**src/rtl/ultrasonic_ranger.sv**
```systemverilog
// HC-SR04 style ranger: periodic trigger, echo width timing, BCD centimetre result.
// Optional DIST_HOLD_LAST_EN keeps the previous distance on timeout/overlength.
module ultrasonic_ranger #(
    parameter int CLK_FREQ_HZ  = 100000000,
    parameter int TRIG_US      = 10,
    parameter int ECHO_WAIT_US = 25000,
    parameter int ECHO_MAX_US  = 23200,
    parameter int CYCLE_US     = 60000,
    parameter int US_PER_CM    = 58
) (
    input  logic        clk_in,
    input  logic        rst,
    input  logic        enable,
    input  logic        echo_in,
    output logic        trig_out,
    output logic [31:0] data_out,
    output logic        data_valid,
    output logic        out_of_range
);

    localparam logic [31:0] TICK_LAST  = 32'(CLK_FREQ_HZ / 1000000 - 1);
    localparam logic [31:0] TRIG_LAST  = 32'(TRIG_US - 1);
    localparam logic [31:0] WAIT_LAST  = 32'(ECHO_WAIT_US - 1);
    localparam logic [31:0] ECHO_MAX   = 32'(ECHO_MAX_US);
    localparam logic [31:0] CYCLE_LAST = 32'(CYCLE_US - 1);
    localparam logic [31:0] SUB_LAST   = 32'(US_PER_CM - 1);

    localparam logic [2:0] S_IDLE = 3'd0;
    localparam logic [2:0] S_TRIG = 3'd1;
    localparam logic [2:0] S_WAIT = 3'd2;
    localparam logic [2:0] S_MEAS = 3'd3;
    localparam logic [2:0] S_HOLD = 3'd4;

    logic [2:0]  state;
    logic [31:0] tick_cnt;
    logic        tick;
    logic        echo_meta_p0, echo_s_p1, echo_s_d_p2;
    logic        rise, fall;
    logic [31:0] us_cnt, cycle_cnt, sub_cnt;
    logic [15:0] bcd;
    logic [31:0] us_nxt, sub_nxt;
    logic [15:0] bcd_nxt;
    logic        meas_start, count_en, over_len, res_ok, res_bad;

    function automatic logic [15:0] bcd_inc_sat(input logic [15:0] v);
        logic [15:0] r;
        logic        carry;
        r     = v;
        carry = 1'b1;
        if (v == 16'h9999) return v;
        for (int i = 0; i < 4; i++) begin
            if (carry) begin
                if (r[i*4 +: 4] == 4'd9) begin
                    r[i*4 +: 4] = 4'd0;
                end else begin
                    r[i*4 +: 4] = r[i*4 +: 4] + 4'd1;
                    carry       = 1'b0;
                end
            end
        end
        return r;
    endfunction

    assign tick = (tick_cnt == TICK_LAST);

    always_ff @(posedge clk_in) begin
        if (rst || tick) tick_cnt <= '0;
        else             tick_cnt <= tick_cnt + 32'd1;
    end

    // p0..p2: echo synchronizer and edge-detect delay
    always_ff @(posedge clk_in) begin
        if (rst) begin
            echo_meta_p0 <= 1'b0;
            echo_s_p1    <= 1'b0;
            echo_s_d_p2  <= 1'b0;
        end else begin
            echo_meta_p0 <= echo_in;
            echo_s_p1    <= echo_meta_p0;
            echo_s_d_p2  <= echo_s_p1;
        end
    end

    assign rise = echo_s_p1 & ~echo_s_d_p2;
    assign fall = ~echo_s_p1 & echo_s_d_p2;

    // The rise cycle itself is counted so an N us echo always yields exactly N ticks.
    assign meas_start = (state == S_WAIT) && rise;
    assign count_en   = tick && echo_s_p1 && ((state == S_MEAS) || meas_start);

    always_comb begin
        sub_nxt = meas_start ? '0 : sub_cnt;
        bcd_nxt = meas_start ? '0 : bcd;
        us_nxt  = meas_start ? '0 : us_cnt;
        if (count_en) begin
            us_nxt = us_nxt + 32'd1;
            if (sub_nxt == SUB_LAST) begin
                sub_nxt = '0;
                bcd_nxt = bcd_inc_sat(bcd_nxt);
            end else begin
                sub_nxt = sub_nxt + 32'd1;
            end
        end
    end

    assign over_len = count_en && (us_nxt == ECHO_MAX);
    assign res_ok   = (state == S_MEAS) && fall;
    assign res_bad  = over_len ||
                      ((state == S_WAIT) && !rise && tick && (us_cnt == WAIT_LAST));

    always_ff @(posedge clk_in) begin
        if (rst) begin
            state     <= S_IDLE;
            trig_out  <= 1'b0;
            us_cnt    <= '0;
            cycle_cnt <= '0;
            sub_cnt   <= '0;
            bcd       <= '0;
        end else begin
            if (tick) cycle_cnt <= cycle_cnt + 32'd1;
            case (state)
                S_IDLE: begin
                    if (enable) begin
                        state     <= S_TRIG;
                        trig_out  <= 1'b1;
                        us_cnt    <= '0;
                        cycle_cnt <= '0;
                    end
                end
                S_TRIG: begin
                    if (tick) begin
                        if (us_cnt == TRIG_LAST) begin
                            state    <= S_WAIT;
                            trig_out <= 1'b0;
                            us_cnt   <= '0;
                        end else begin
                            us_cnt <= us_cnt + 32'd1;
                        end
                    end
                end
                S_WAIT: begin
                    if (meas_start) begin
                        state   <= over_len ? S_HOLD : S_MEAS;
                        sub_cnt <= sub_nxt;
                        bcd     <= bcd_nxt;
                        us_cnt  <= us_nxt;
                    end else if (res_bad) begin
                        state <= S_HOLD;
                    end else if (tick) begin
                        us_cnt <= us_cnt + 32'd1;
                    end
                end
                S_MEAS: begin
                    if (res_ok || res_bad) begin
                        state <= S_HOLD;
                    end else begin
                        sub_cnt <= sub_nxt;
                        bcd     <= bcd_nxt;
                        us_cnt  <= us_nxt;
                    end
                end
                S_HOLD: begin
                    // Leaving on a tick keeps successive trigger rises exactly CYCLE_US apart.
                    if (tick && (cycle_cnt >= CYCLE_LAST) && !echo_s_p1) begin
                        if (enable) begin
                            state     <= S_TRIG;
                            trig_out  <= 1'b1;
                            us_cnt    <= '0;
                            cycle_cnt <= '0;
                        end else begin
                            state <= S_IDLE;
                        end
                    end
                end
                default: state <= S_IDLE;
            endcase
        end
    end

    always_ff @(posedge clk_in) begin
        if (rst) begin
            data_out     <= '0;
            data_valid   <= 1'b0;
            out_of_range <= 1'b0;
        end else begin
            data_valid <= res_ok || res_bad;
            if (res_ok) begin
                data_out     <= {16'h0000, bcd};
                out_of_range <= 1'b0;
            end else if (res_bad) begin
`ifdef DIST_HOLD_LAST_EN
                out_of_range <= 1'b1;
`else
                data_out     <= 32'h0000_9999;
                out_of_range <= 1'b1;
`endif
            end
        end
    end

endmodule

```
**config.mk**
```make
export PLATFORM = ihp-sg13g2
export DESIGN_NAME = ultrasonic_ranger
export DESIGN_NICKNAME = d
export VERILOG_FILES = /design/src/rtl/ultrasonic_ranger.sv
export SDC_FILE = /design/constraint.sdc
export NUM_CORES = 1
export LEC_CHECK = 0
export BUFFER_PORTS_ARGS = -buffer_cell sg13g2_buf_2
export CAP_MARGIN = 10
export CORE_ASPECT_RATIO = 1.4
export CORE_MARGIN = 22
export CORE_UTILIZATION = 35
export DETAILED_ROUTE_END_ITERATION = 10
export SLEW_MARGIN = 20
export SYNTH_ARGS = -nofsm -noshare
export SYNTH_HDL_FRONTEND = slang
export SYNTH_SLANG_ARGS = --single-unit
```
**constraint.sdc**
```tcl
create_clock -name clk_in -period 4.9 [get_ports clk_in]
set_input_delay 0.245 -clock clk_in [delete_from_list [all_inputs] [get_ports clk_in]]
set_output_delay 0.245 -clock clk_in [all_outputs]
set_load 0.1 [all_outputs]
```
# --- Word-level counts from Yosys, hierarchy flattened ---
# Cells that the tools add are included.
# W data, S select, Z words.
word_totals:
  regBits: 169
  elab_cells: 147
op_classes:
  add_sub_neg: 9
  magnitude_cmp: 1
  n_eq_ne: 24
  muxes: 70
  bitwise_logic: 4
  reduce_logical: 26
op_table:
  columns: ["operator", "count"]
  rows:
  - ["$mux W32", 18]
  - ["$add A32 B1 Y32 const B", 5]
  - ["$pmux W32 S5", 1]
  - ["$mux W16", 9]
  - ["$pmux W32 S2", 2]
  - ["$eq A32 B15 Y1 const B", 2]
  - ["$eq A32 B4 Y1 const B", 1]
  - ["$eq A32 B6 Y1 const B", 1]
  - ["$eq A32 B7 Y1 const B", 1]
  - ["$ge A32 B16 Y1 const B", 1]
  - ["$pmux W16 S2", 1]
  - ["$mux W4", 7]
  - ["$mux W3", 8]
  - ["$mux W1", 22]
  - ["$add A4 B1 Y4 const B", 4]
  - ["$eq A16 B16 Y1 const B", 1]
  - ["$eq A4 B4 Y1 const B", 4]
  - ["$pmux W3 S5", 1]
  - ["$ne A2 B2 Y1 const B", 6]
  - ["$reduce_and A6 Y1", 2]
  - ["$logic_and A1 B1 Y1", 10]
  - ["$ne A3 B3 Y1 const B", 3]
  - ["$eq A3 B2 Y1 const B", 2]
  - ["$reduce_bool A5 Y1", 1]
  - ["other kinds (14)", 21]

# --- Logic depth before layout (Yosys ltp) ---
# Gate-level depths: netlist of run 1.
logic_depth:
  word_depth: 25
  depth_mapped: 17

# --- Least setup slack after synthesis of run 1 ---
# No wires, ideal clock.
synth_timing:
  kind: "register to register"
  startpoint: "register tick_cnt[0]"
  endpoint: "register tick_cnt[31]"
  t_arrival_ns: 2.126
  slack_ns: 2.649
  path_stages_with_launch: 14
  n_path_buf: 3
  cell_sequence: "dfrbpq_1 -> buf_8 -> and4_2 -> nand4_1 -> nor4_2 -> nand4_1 -> nor4_2 -> and3_1 -> buf_8 -> and4_1 -> buf_4 -> nand4_1 -> or3_1 -> a21oi_2"
synth_via:
  elab_chain_len: 2
synth_rtl:
  columns: ["element", "line", "text"]
  rows:
  - ["start, declared", "35", "logic [31:0] tick_cnt;"]
  - ["start signal, assigned", "68", "else tick_cnt <= tick_cnt + 32'd1;"]
  - ["parallel branches: the longest is 2 deep, another holds $add A32 B1 Y32", null, null]
# Several ways; the timed one is not identified.
# A chain may end at the register's enable or synchronous reset.

# --- Worst setup path in the final report of run 1 ---
layout_timing:
  startpoint: "register tick_cnt[17]"
  endpoint: "register us_cnt[28]"
layout_via:
  elab_chain_len: 10
layout_rtl:
  columns: ["element", "line", "text"]
  rows:
  - ["$eq A32 B7 Y1 (*)", "64", "assign tick = (tick_cnt == TICK_LAST);"]
  - ["$logic_and A1 B1 Y1 (2 in series)", "89", "assign count_en = tick && echo_s_p1 && ((state == S_MEAS) || meas_start);"]
  - ["$mux W32", "95", "if (count_en) begin"]
  - ["$eq A32 B15 Y1", "106", "assign over_len = count_en && (us_nxt == ECHO_MAX);"]
  - ["$logic_and A1 B1 Y1", "106", null]
  - ["$logic_or A1 B1 Y1", "108", "assign res_bad = over_len ||"]
  - ["$logic_or A1 B1 Y1", "154", "if (res_ok || res_bad) begin"]
  - ["$ne A2 B2 Y1 (no source line)", null, null]
  - ["$reduce_and A6 Y1 (no source line)", null, null]
  - ["end signal, assigned", "146", "us_cnt <= us_nxt;"]
  - ["end signal, assigned", "150", "us_cnt <= us_cnt + 32'd1;"]
  - ["end signal, assigned", "159", "us_cnt <= us_nxt;"]
  - ["end, declared", "39", "logic [31:0] us_cnt, cycle_cnt, sub_cnt;"]
# Every way passes the cells marked *; elsewhere a longest branch is shown, timed or not. The select of a mux whose other input is x is not followed.

==> results of run 1 <==
==> per-layer routing <==
layer,vias up,GRT usage
Metal4,19,0.00415
Metal2,4419,0.180
Metal3,419,0.0913
Metal1,4882,-
Metal5,-,0
==> sequential cells by signal, indices dropped and copies added, names as in the netlist <==
signal	flops
sub_cnt	32
echo_s_d_p2	1
bcd	16
tick_cnt	32
echo_meta_p0	1
trig_out	1
data_out	16
out_of_range	1
data_valid	1
echo_s_p1	1
state	3
cycle_cnt	32
us_cnt	32
==> per-stage QoR <==
stage	cell area, sq um	setup WS, ns	hold slack [ns]
4_1_cts	21700	1.49	0.0120
3_5_place_dp	20200	1.47	0.250
3_3_place_gp	20200	1.66	0.249
6_report	21800	1.54	0.0513
2_1_floorplan	21000	2.65	0.246
5_1_grt	21800	1.25	0.0463
==> worst paths after layout <==
| path | slack (ns) | end | cells past startpoint | from |
|---|---|---|---|---|
| worst max-delay path | 1.54 | us_cnt[28]$_SDFFE_PP0P_ | 12 | tick_cnt[17]$_SDFF_PP0_ |
| worst min-delay path | 0.05 | echo_meta_p0$_SDFF_PP0_ | 2 | echo_in |
| worst max register to register | 1.54 | us_cnt[28]$_SDFFE_PP0P_ | 12 | tick_cnt[17]$_SDFF_PP0_ |
| worst min register to register | 0.26 | echo_s_p1$_SDFF_PP0_ | 1 | echo_meta_p0$_SDFF_PP0_ |
==> cell usage in the layout (no fill, tap or decap), drive strengths merged, types with 4 or more instances in the layout <==
| master | instances |
|---|---|
| or2 | 9 |
| and3 | 23 |
| nor2 | 159 |
| nor2b | 19 |
| xor2 | 36 |
| tiehi | 169 |
| inv | 56 |
| nor3 | 39 |
| nor4 | 55 |
| a221oi | 21 |
| and4 | 14 |
| and2 | 44 |
| tielo | 16 |
| a21o | 12 |
| dfrbpq | 169 |
| o21ai | 94 |
| nand3 | 71 |
| or4 | 14 |
| nand4 | 76 |
| buf | 148 |
| a22oi | 5 |
| xnor2 | 39 |
| a21oi | 58 |
| nand2b | 18 |
| nand2 | 106 |
| or3 | 7 |
| nand3b | 4 |
| mux2 | 23 |
==> logic make-up after synthesis <==
family	Yosys count	synth area share
xor+xnor	75	0.0554
simple gates	658	0.312
flops	169	0.421
mux	23	0.0212
compound gates	190	0.0967
other cells	2	0.000738
buf+inv	194	0.0924
==> what timing repair did <==
action / in CTS / in global routing
setup buffers: 0 / 0
hold endpoints to repair: 0 / 5
hold buffers: 0 / 1
==> cell type report <==
class	count	area share
inverter	47	0.0118
tie	185	0.0617
timing repair buffer	100	0.0356
multi-input combinational	946	0.439
sequential	169	0.381
clock buffer	49	0.0692
clock inverter	9	0.00225
==> power by group through the flow <==
stage	Combinational [mW]	Clock, mW	Sequential, mW
after floorplan	0.444	0	1.93
after global placement	0.567	0	1.93
after detailed placement	0.570	0	1.93
after CTS	0.573	1.47	1.91
after global routing	0.638	1.54	1.91
final	0.586	1.44	1.91
==> summary.md, run 1 <==
| Metric | Value |
|---|---|
| GPL Wtd Cong | 0.536 |
| Mapped cell area | 19700 sq um |
| FILL cells | 3517 |
| Clock tree buffer depth | 3 |
| Status | finished with violations |
| Clock slew at reported path FFs | 0.03 ns |
| Drt initial violations | 733 |
| TritonCTS Buffers | 49 |
| Mapped Avg Cell Area | 15.0 sq um |
| Final HPWL DP | 30.8 mm |
| Top-level port count | 39 |
| Crit-path max FO | 8 |
| Synth Flop Type | dfrbpq_1 |
| Setup_tns | 0 ns |
| Final Setup Violations | 0 |
| Number of diodes | 0 |
| Worst hold path type | in -> reg |
| Starting Density | 0.356 |
| Wire length on Metal3 | 15.4 mm |
| Crit Path Class | reg -> reg |
| Cell-internal power | 3.01 mW |
| Initial antenna violation count | 0 |
| DRC | 0 |
| Combinational fraction of design power | 0.149 |
| Highest Signal Layer | Metal5 |
| MaxCap Viol Count | 0 |
| Wire length per cell | 26.6 um |
| Sequential Area | 8280 sq um |
| Sequential share of power | 0.485 |
| Slowest-stage cell, CP | nand4_1 |
| GRT Residual Overflow | 0 |
| Area of the multi-input gates | 9550 sq um |
| Slew @ Worst Pin | 0.508 ns |
| Layout Utilization | 0.394 |
| Fmax | 297 MHz |
| CTS resizes | 0 |
| CP Capture Type | register |
| Die ar. | 79200 sq um |
| CP delay by family, top | simple AND/OR/NAND/NOR gates |
| # clock sinks | 169 |
| Top area cells in the synthesized netlist | dfrbpq_1 (42%), nor2_1 (5.8%), o21ai_1 (4.3%) |
| RSZ-0062 raised after global routing | false |
| Clock power share | 0.366 |
| Share of layout cells above drive strength 1 | 0.0611 |
| DP Cell Count | 1446 |
| Layout Cells excl Fill | 1505 |
| Routed Antenna Nets | 0 |
| Post-synthesis register bit count | 169 |
| H-tree depth | 5 |
| Cells along the critical path | nor4_1, nand4_1, nor3_2, buf_1, a221oi_1, nor4_1, nand4_1, nor4_2, nor2b_1, buf_1, buf_1, o21ai_1 |
| Register area share after synthesis | 0.421 |
| Leakage | 2170 nW |
| Slew Limit Fails | 0 |
| Final WL | 40.0 mm |
| Failing checks | fanout limit |
| Syn Inst Count | 1311 |
| Core area | 55200 sq um |
| Top-count cell post-synth | dfrbpq_1 |
| Die width | 244 um |
| Min Tclk post-route | 3.36 ns |
| Global Route Usage Sum | 0.0666 |
| Die height | 324 um |
| WL Metal2 | 21.6 mm |
| Clock Skew | 0.0351 ns |
| Max-fanout violation count | 1 |
| Power per cell area | 181 nW/um^2 |
| CTS root buffer | buf_8 |
| TritonCTS clock tree | done |
| Switching share of power | 0.236 |
| Largest net degree at the start of global routing | 17 |
| Final period util | 0.686 |
| Max transition margin | 0.797 |
| DR WL Metal4 | 2.91 mm |
| Tap Cells | 0 |
| Net Sw Power | 0.930 mW |
| Tot Pwr | 3.94 mW |
| Arr. time, crit path | 3.62 ns |
| CP most frequent cell | buf_1 |
| Nets@finish | 1502 |
| Clock insertion delay at the later pin of the skew report | 0.39 ns |
| Yosys warns | 1 |
| Port Buf Inserts | 22 |
| Fin. Hold Viols | 0 |
| First-pass GRT wire length | 62.4 mm |
| Buf+Inv Stages, Crit Path | 3 |
| Largest area contributor in the netlist | dfrbpq_1 |
| Vias per cell | 6.47 |
| CP Launch Type | register |
| Synth unique cells | 39 |
| VDD IR max | 0.00537 V |
| Synth cell count leaders | dfrbpq_1 (169), nor2_1 (156), nand2_1 (104), o21ai_1 (94), buf_1 (85) |
| CP required | 5.16 ns |
| Yosys top cell area share | 0.421 |
| Vias post-DR | 9739 |
| Vias in the first global route | 9346 |
| Drt pass-1 iters | 5 |
| Syn-to-layout area delta | 10.7% |
| Rows | 73 |
| Max incr delay on CP | 0.48 ns |
No activity file was read; power rests on OpenSTA's default activity.
==> run 2: changes to the inputs <==
==> constraint.sdc (replaced) <==
create_clock -name clk_in -period 3.3 [get_ports clk_in]
set_input_delay 0.165 -clock clk_in [delete_from_list [all_inputs] [get_ports clk_in]]
set_output_delay 0.165 -clock clk_in [all_outputs]
set_load 0.1 [all_outputs]
==> summary.md, run 2 (same netlist as run 1, synthesis figures left out) <==
| Metric | Value |
|---|---|
| Tap Cells | 0 (unchanged) |
| Final Setup Violations | 0 (unchanged) |
| Core area | 55200 sq um (unchanged) |
| Final period util | 0.902 (+0.215) |
| H-tree depth | 5 (unchanged) |
| Place WS | 0.174 ns (-1.30 ns) |
| Arr. time, crit path | 3.21 ns (-0.41 ns) |
| Drt initial violations | 624 (-15%) |
| Starting Density | 0.356 (unchanged) |
| Crit-path max FO | 8 (unchanged) |
| Clock Skew | 0.0324 ns (-0.00275 ns) |
| Final HPWL DP | 30.9 mm (+0.48%) |
| Leakage | 2160 nW (-0.52%) |
| Failing checks | fanout limit |
| Cells along the critical path | nor4_1, nand4_1, buf_1, buf_1, nor2_1, nand3_1, mux2_1, a21oi_1, nor4_2, buf_2, nor2b_1, buf_1, buf_1, nand3_1, a221oi_1 |
| Slowest-stage cell, CP | nand4_1 |
| Port Buf Inserts | 22 (unchanged) |
| Slew Limit Fails | 0 (unchanged) |
| CP Launch Type | register |
| Top Usage Layer GRT | Metal2 |
| Wire length per cell | 26.3 um (-1.1%) |
| Grt Metal3 use | 0.0898 (-0.00148) |
| Layout Utilization | 0.397 (+0.00322) |
| Clock insertion delay at the later pin of the skew report | 0.40 ns (about the same) |
| Vias post-DR | 9834 (+0.98%) |
| Die height | 324 um (unchanged) |
| Max incr delay on CP | 0.32 ns (-0.16 ns) |
| RSZ-0062 raised after global routing | false |
| Die width | 244 um (unchanged) |
| MaxCap Viol Count | 0 (unchanged) |
| DRC | 0 (unchanged) |
| Vias per cell | 6.44 (-0.41%) |
| Layout Cells excl Fill | 1526 (+1.4%) |
| GR Metal4 Demand/Resource | 0.00673 (+0.00259) |
| Final setup margin | 0.324 ns (-1.21 ns) |
| Crit Path Class | reg -> reg |
| Fin. Hold Viols | 0 (unchanged) |
| Min Tclk post-route | 2.98 ns (-0.388 ns) |
| Final WL | 40.1 mm (+0.25%) |
| Clock slew at reported path FFs | 0.03 ns (about the same) |
| DP Cell Count | 1463 (+1.2%) |
| Largest net degree at the start of global routing | 17 (unchanged) |
| Buf+Inv Stages, Crit Path | 5 (+2) |
| Setup_tns | 0 ns (unchanged) |
| Power per cell area | 268 nW/um^2 (+48%) |
| Metal2 Use GR | 0.181 (+0.00108) |
| Slew @ Worst Pin | 0.442 ns (-0.0661 ns) |
| Status | finished with violations |
| TritonCTS clock tree | done |
| VDD IR max | 0.00746 V (+39%) |
| GRT Residual Overflow | 0 (unchanged) |
| Fmax | 336 MHz (+13%) |
| Routed Antenna Nets | 0 (unchanged) |
| First-pass GRT wire length | 62.7 mm (+0.50%) |
| CTS resizes | 0 (unchanged) |
| Global Route Usage Sum | 0.0670 (+0.000411) |
| CP required | 3.54 ns (-1.62 ns) |
| Commonest cells after routing, fill and taps aside | dfrbpq_1 (169), tiehi (169), nor2_1 (156), nand2_1 (104), o21ai_1 (94) |
| TritonCTS Buffers | 49 (unchanged) |
| Die ar. | 79200 sq um (unchanged) |
| Max transition margin | 0.824 (+0.0264) |
| CP most frequent cell | buf_1 |
| Worst hold slack | 0.0742 ns (+0.0229 ns) |
| Initial antenna violation count | 0 (unchanged) |
| Nets@finish | 1523 (+1.4%) |
| Worst hold path type | in -> reg |
| CTS root buffer | buf_8 |
| GPL Wtd Cong | 0.540 (+0.80%) |
| Rows | 73 (unchanged) |
| Max-fanout violation count | 1 (unchanged) |
| CP delay by family, top | simple AND/OR/NAND/NOR gates |
| Share of layout cells above drive strength 1 | 0.0642 (+0.00309) |
| Syn-to-layout area delta | 11.6% |
| CP Capture Type | register |
| # clock sinks | 169 (unchanged) |
| Top-level port count | 39 (unchanged) |
| Number of diodes | 0 (unchanged) |
| Drt pass-1 iters | 5 (unchanged) |
| Vias in the first global route | 9392 (+0.49%) |
| Clock tree buffer depth | 3 (unchanged) |
[run 2: worst paths after layout]
check,end,start,cells after the start,slack (ns)
max reg2reg,us_cnt[2]$_SDFFE_PP0P_,tick_cnt[18]$_SDFF_PP0_,15,0.32
max,us_cnt[2]$_SDFFE_PP0P_,tick_cnt[18]$_SDFF_PP0_,15,0.32
min,state[0]$_SDFFE_PP0P_,enable,4,0.07
min reg2reg,echo_s_p1$_SDFF_PP0_,echo_meta_p0$_SDFF_PP0_,1,0.28
[run 2: layout make-up]
| type | instances | area (sq um) |
|---|---|---|
| fill | 3528 | 33300 |
| sequential | 169 | 8280 |
| clock inverter | 9 | 49.0 |
| inverter | 47 | 256 |
| tie | 185 | 1340 |
| clock buffer | 49 | 1500 |
| multi-input combinational | 946 | 9550 |
| timing repair buffer | 121 | 953 |
[run 2: power by group]
group | internal (mW) | switching, mW
combinational | 0.214 | 0.678
clock | 1.45 | 0.696
sequential | 2.82 | 0.0190
total | 4.48 | 1.39
[run 2: what timing repair did]
action	CTS	global route
setup buffers	0	4
endpoints found under the setup margin	0	16
hold buffers	1	0
hold endpoints to repair	1	0
[run 2: metal layers]
layer	up-vias	wire (um)
Metal4	14	3850
Metal2	4434	21200
Metal1	4913	-
Metal3	473	14900
Metal5	-	84
[run 2: metrics by stage]
step | total power, mW | cell area (sq um)
CTS | 5.90 | 21900
detailed placement | 3.73 | 20300
floorplan | 3.53 | 21000
finish | 5.87 | 21900
global placement | 3.73 | 20300
global route | 6.10 | 21900
[run 2: worst min-delay path, stage by stage]
cell,delay [ns]
buf_2,0.07
nor2_1,0.06
o21ai_1,0.06
and3_1,0.08
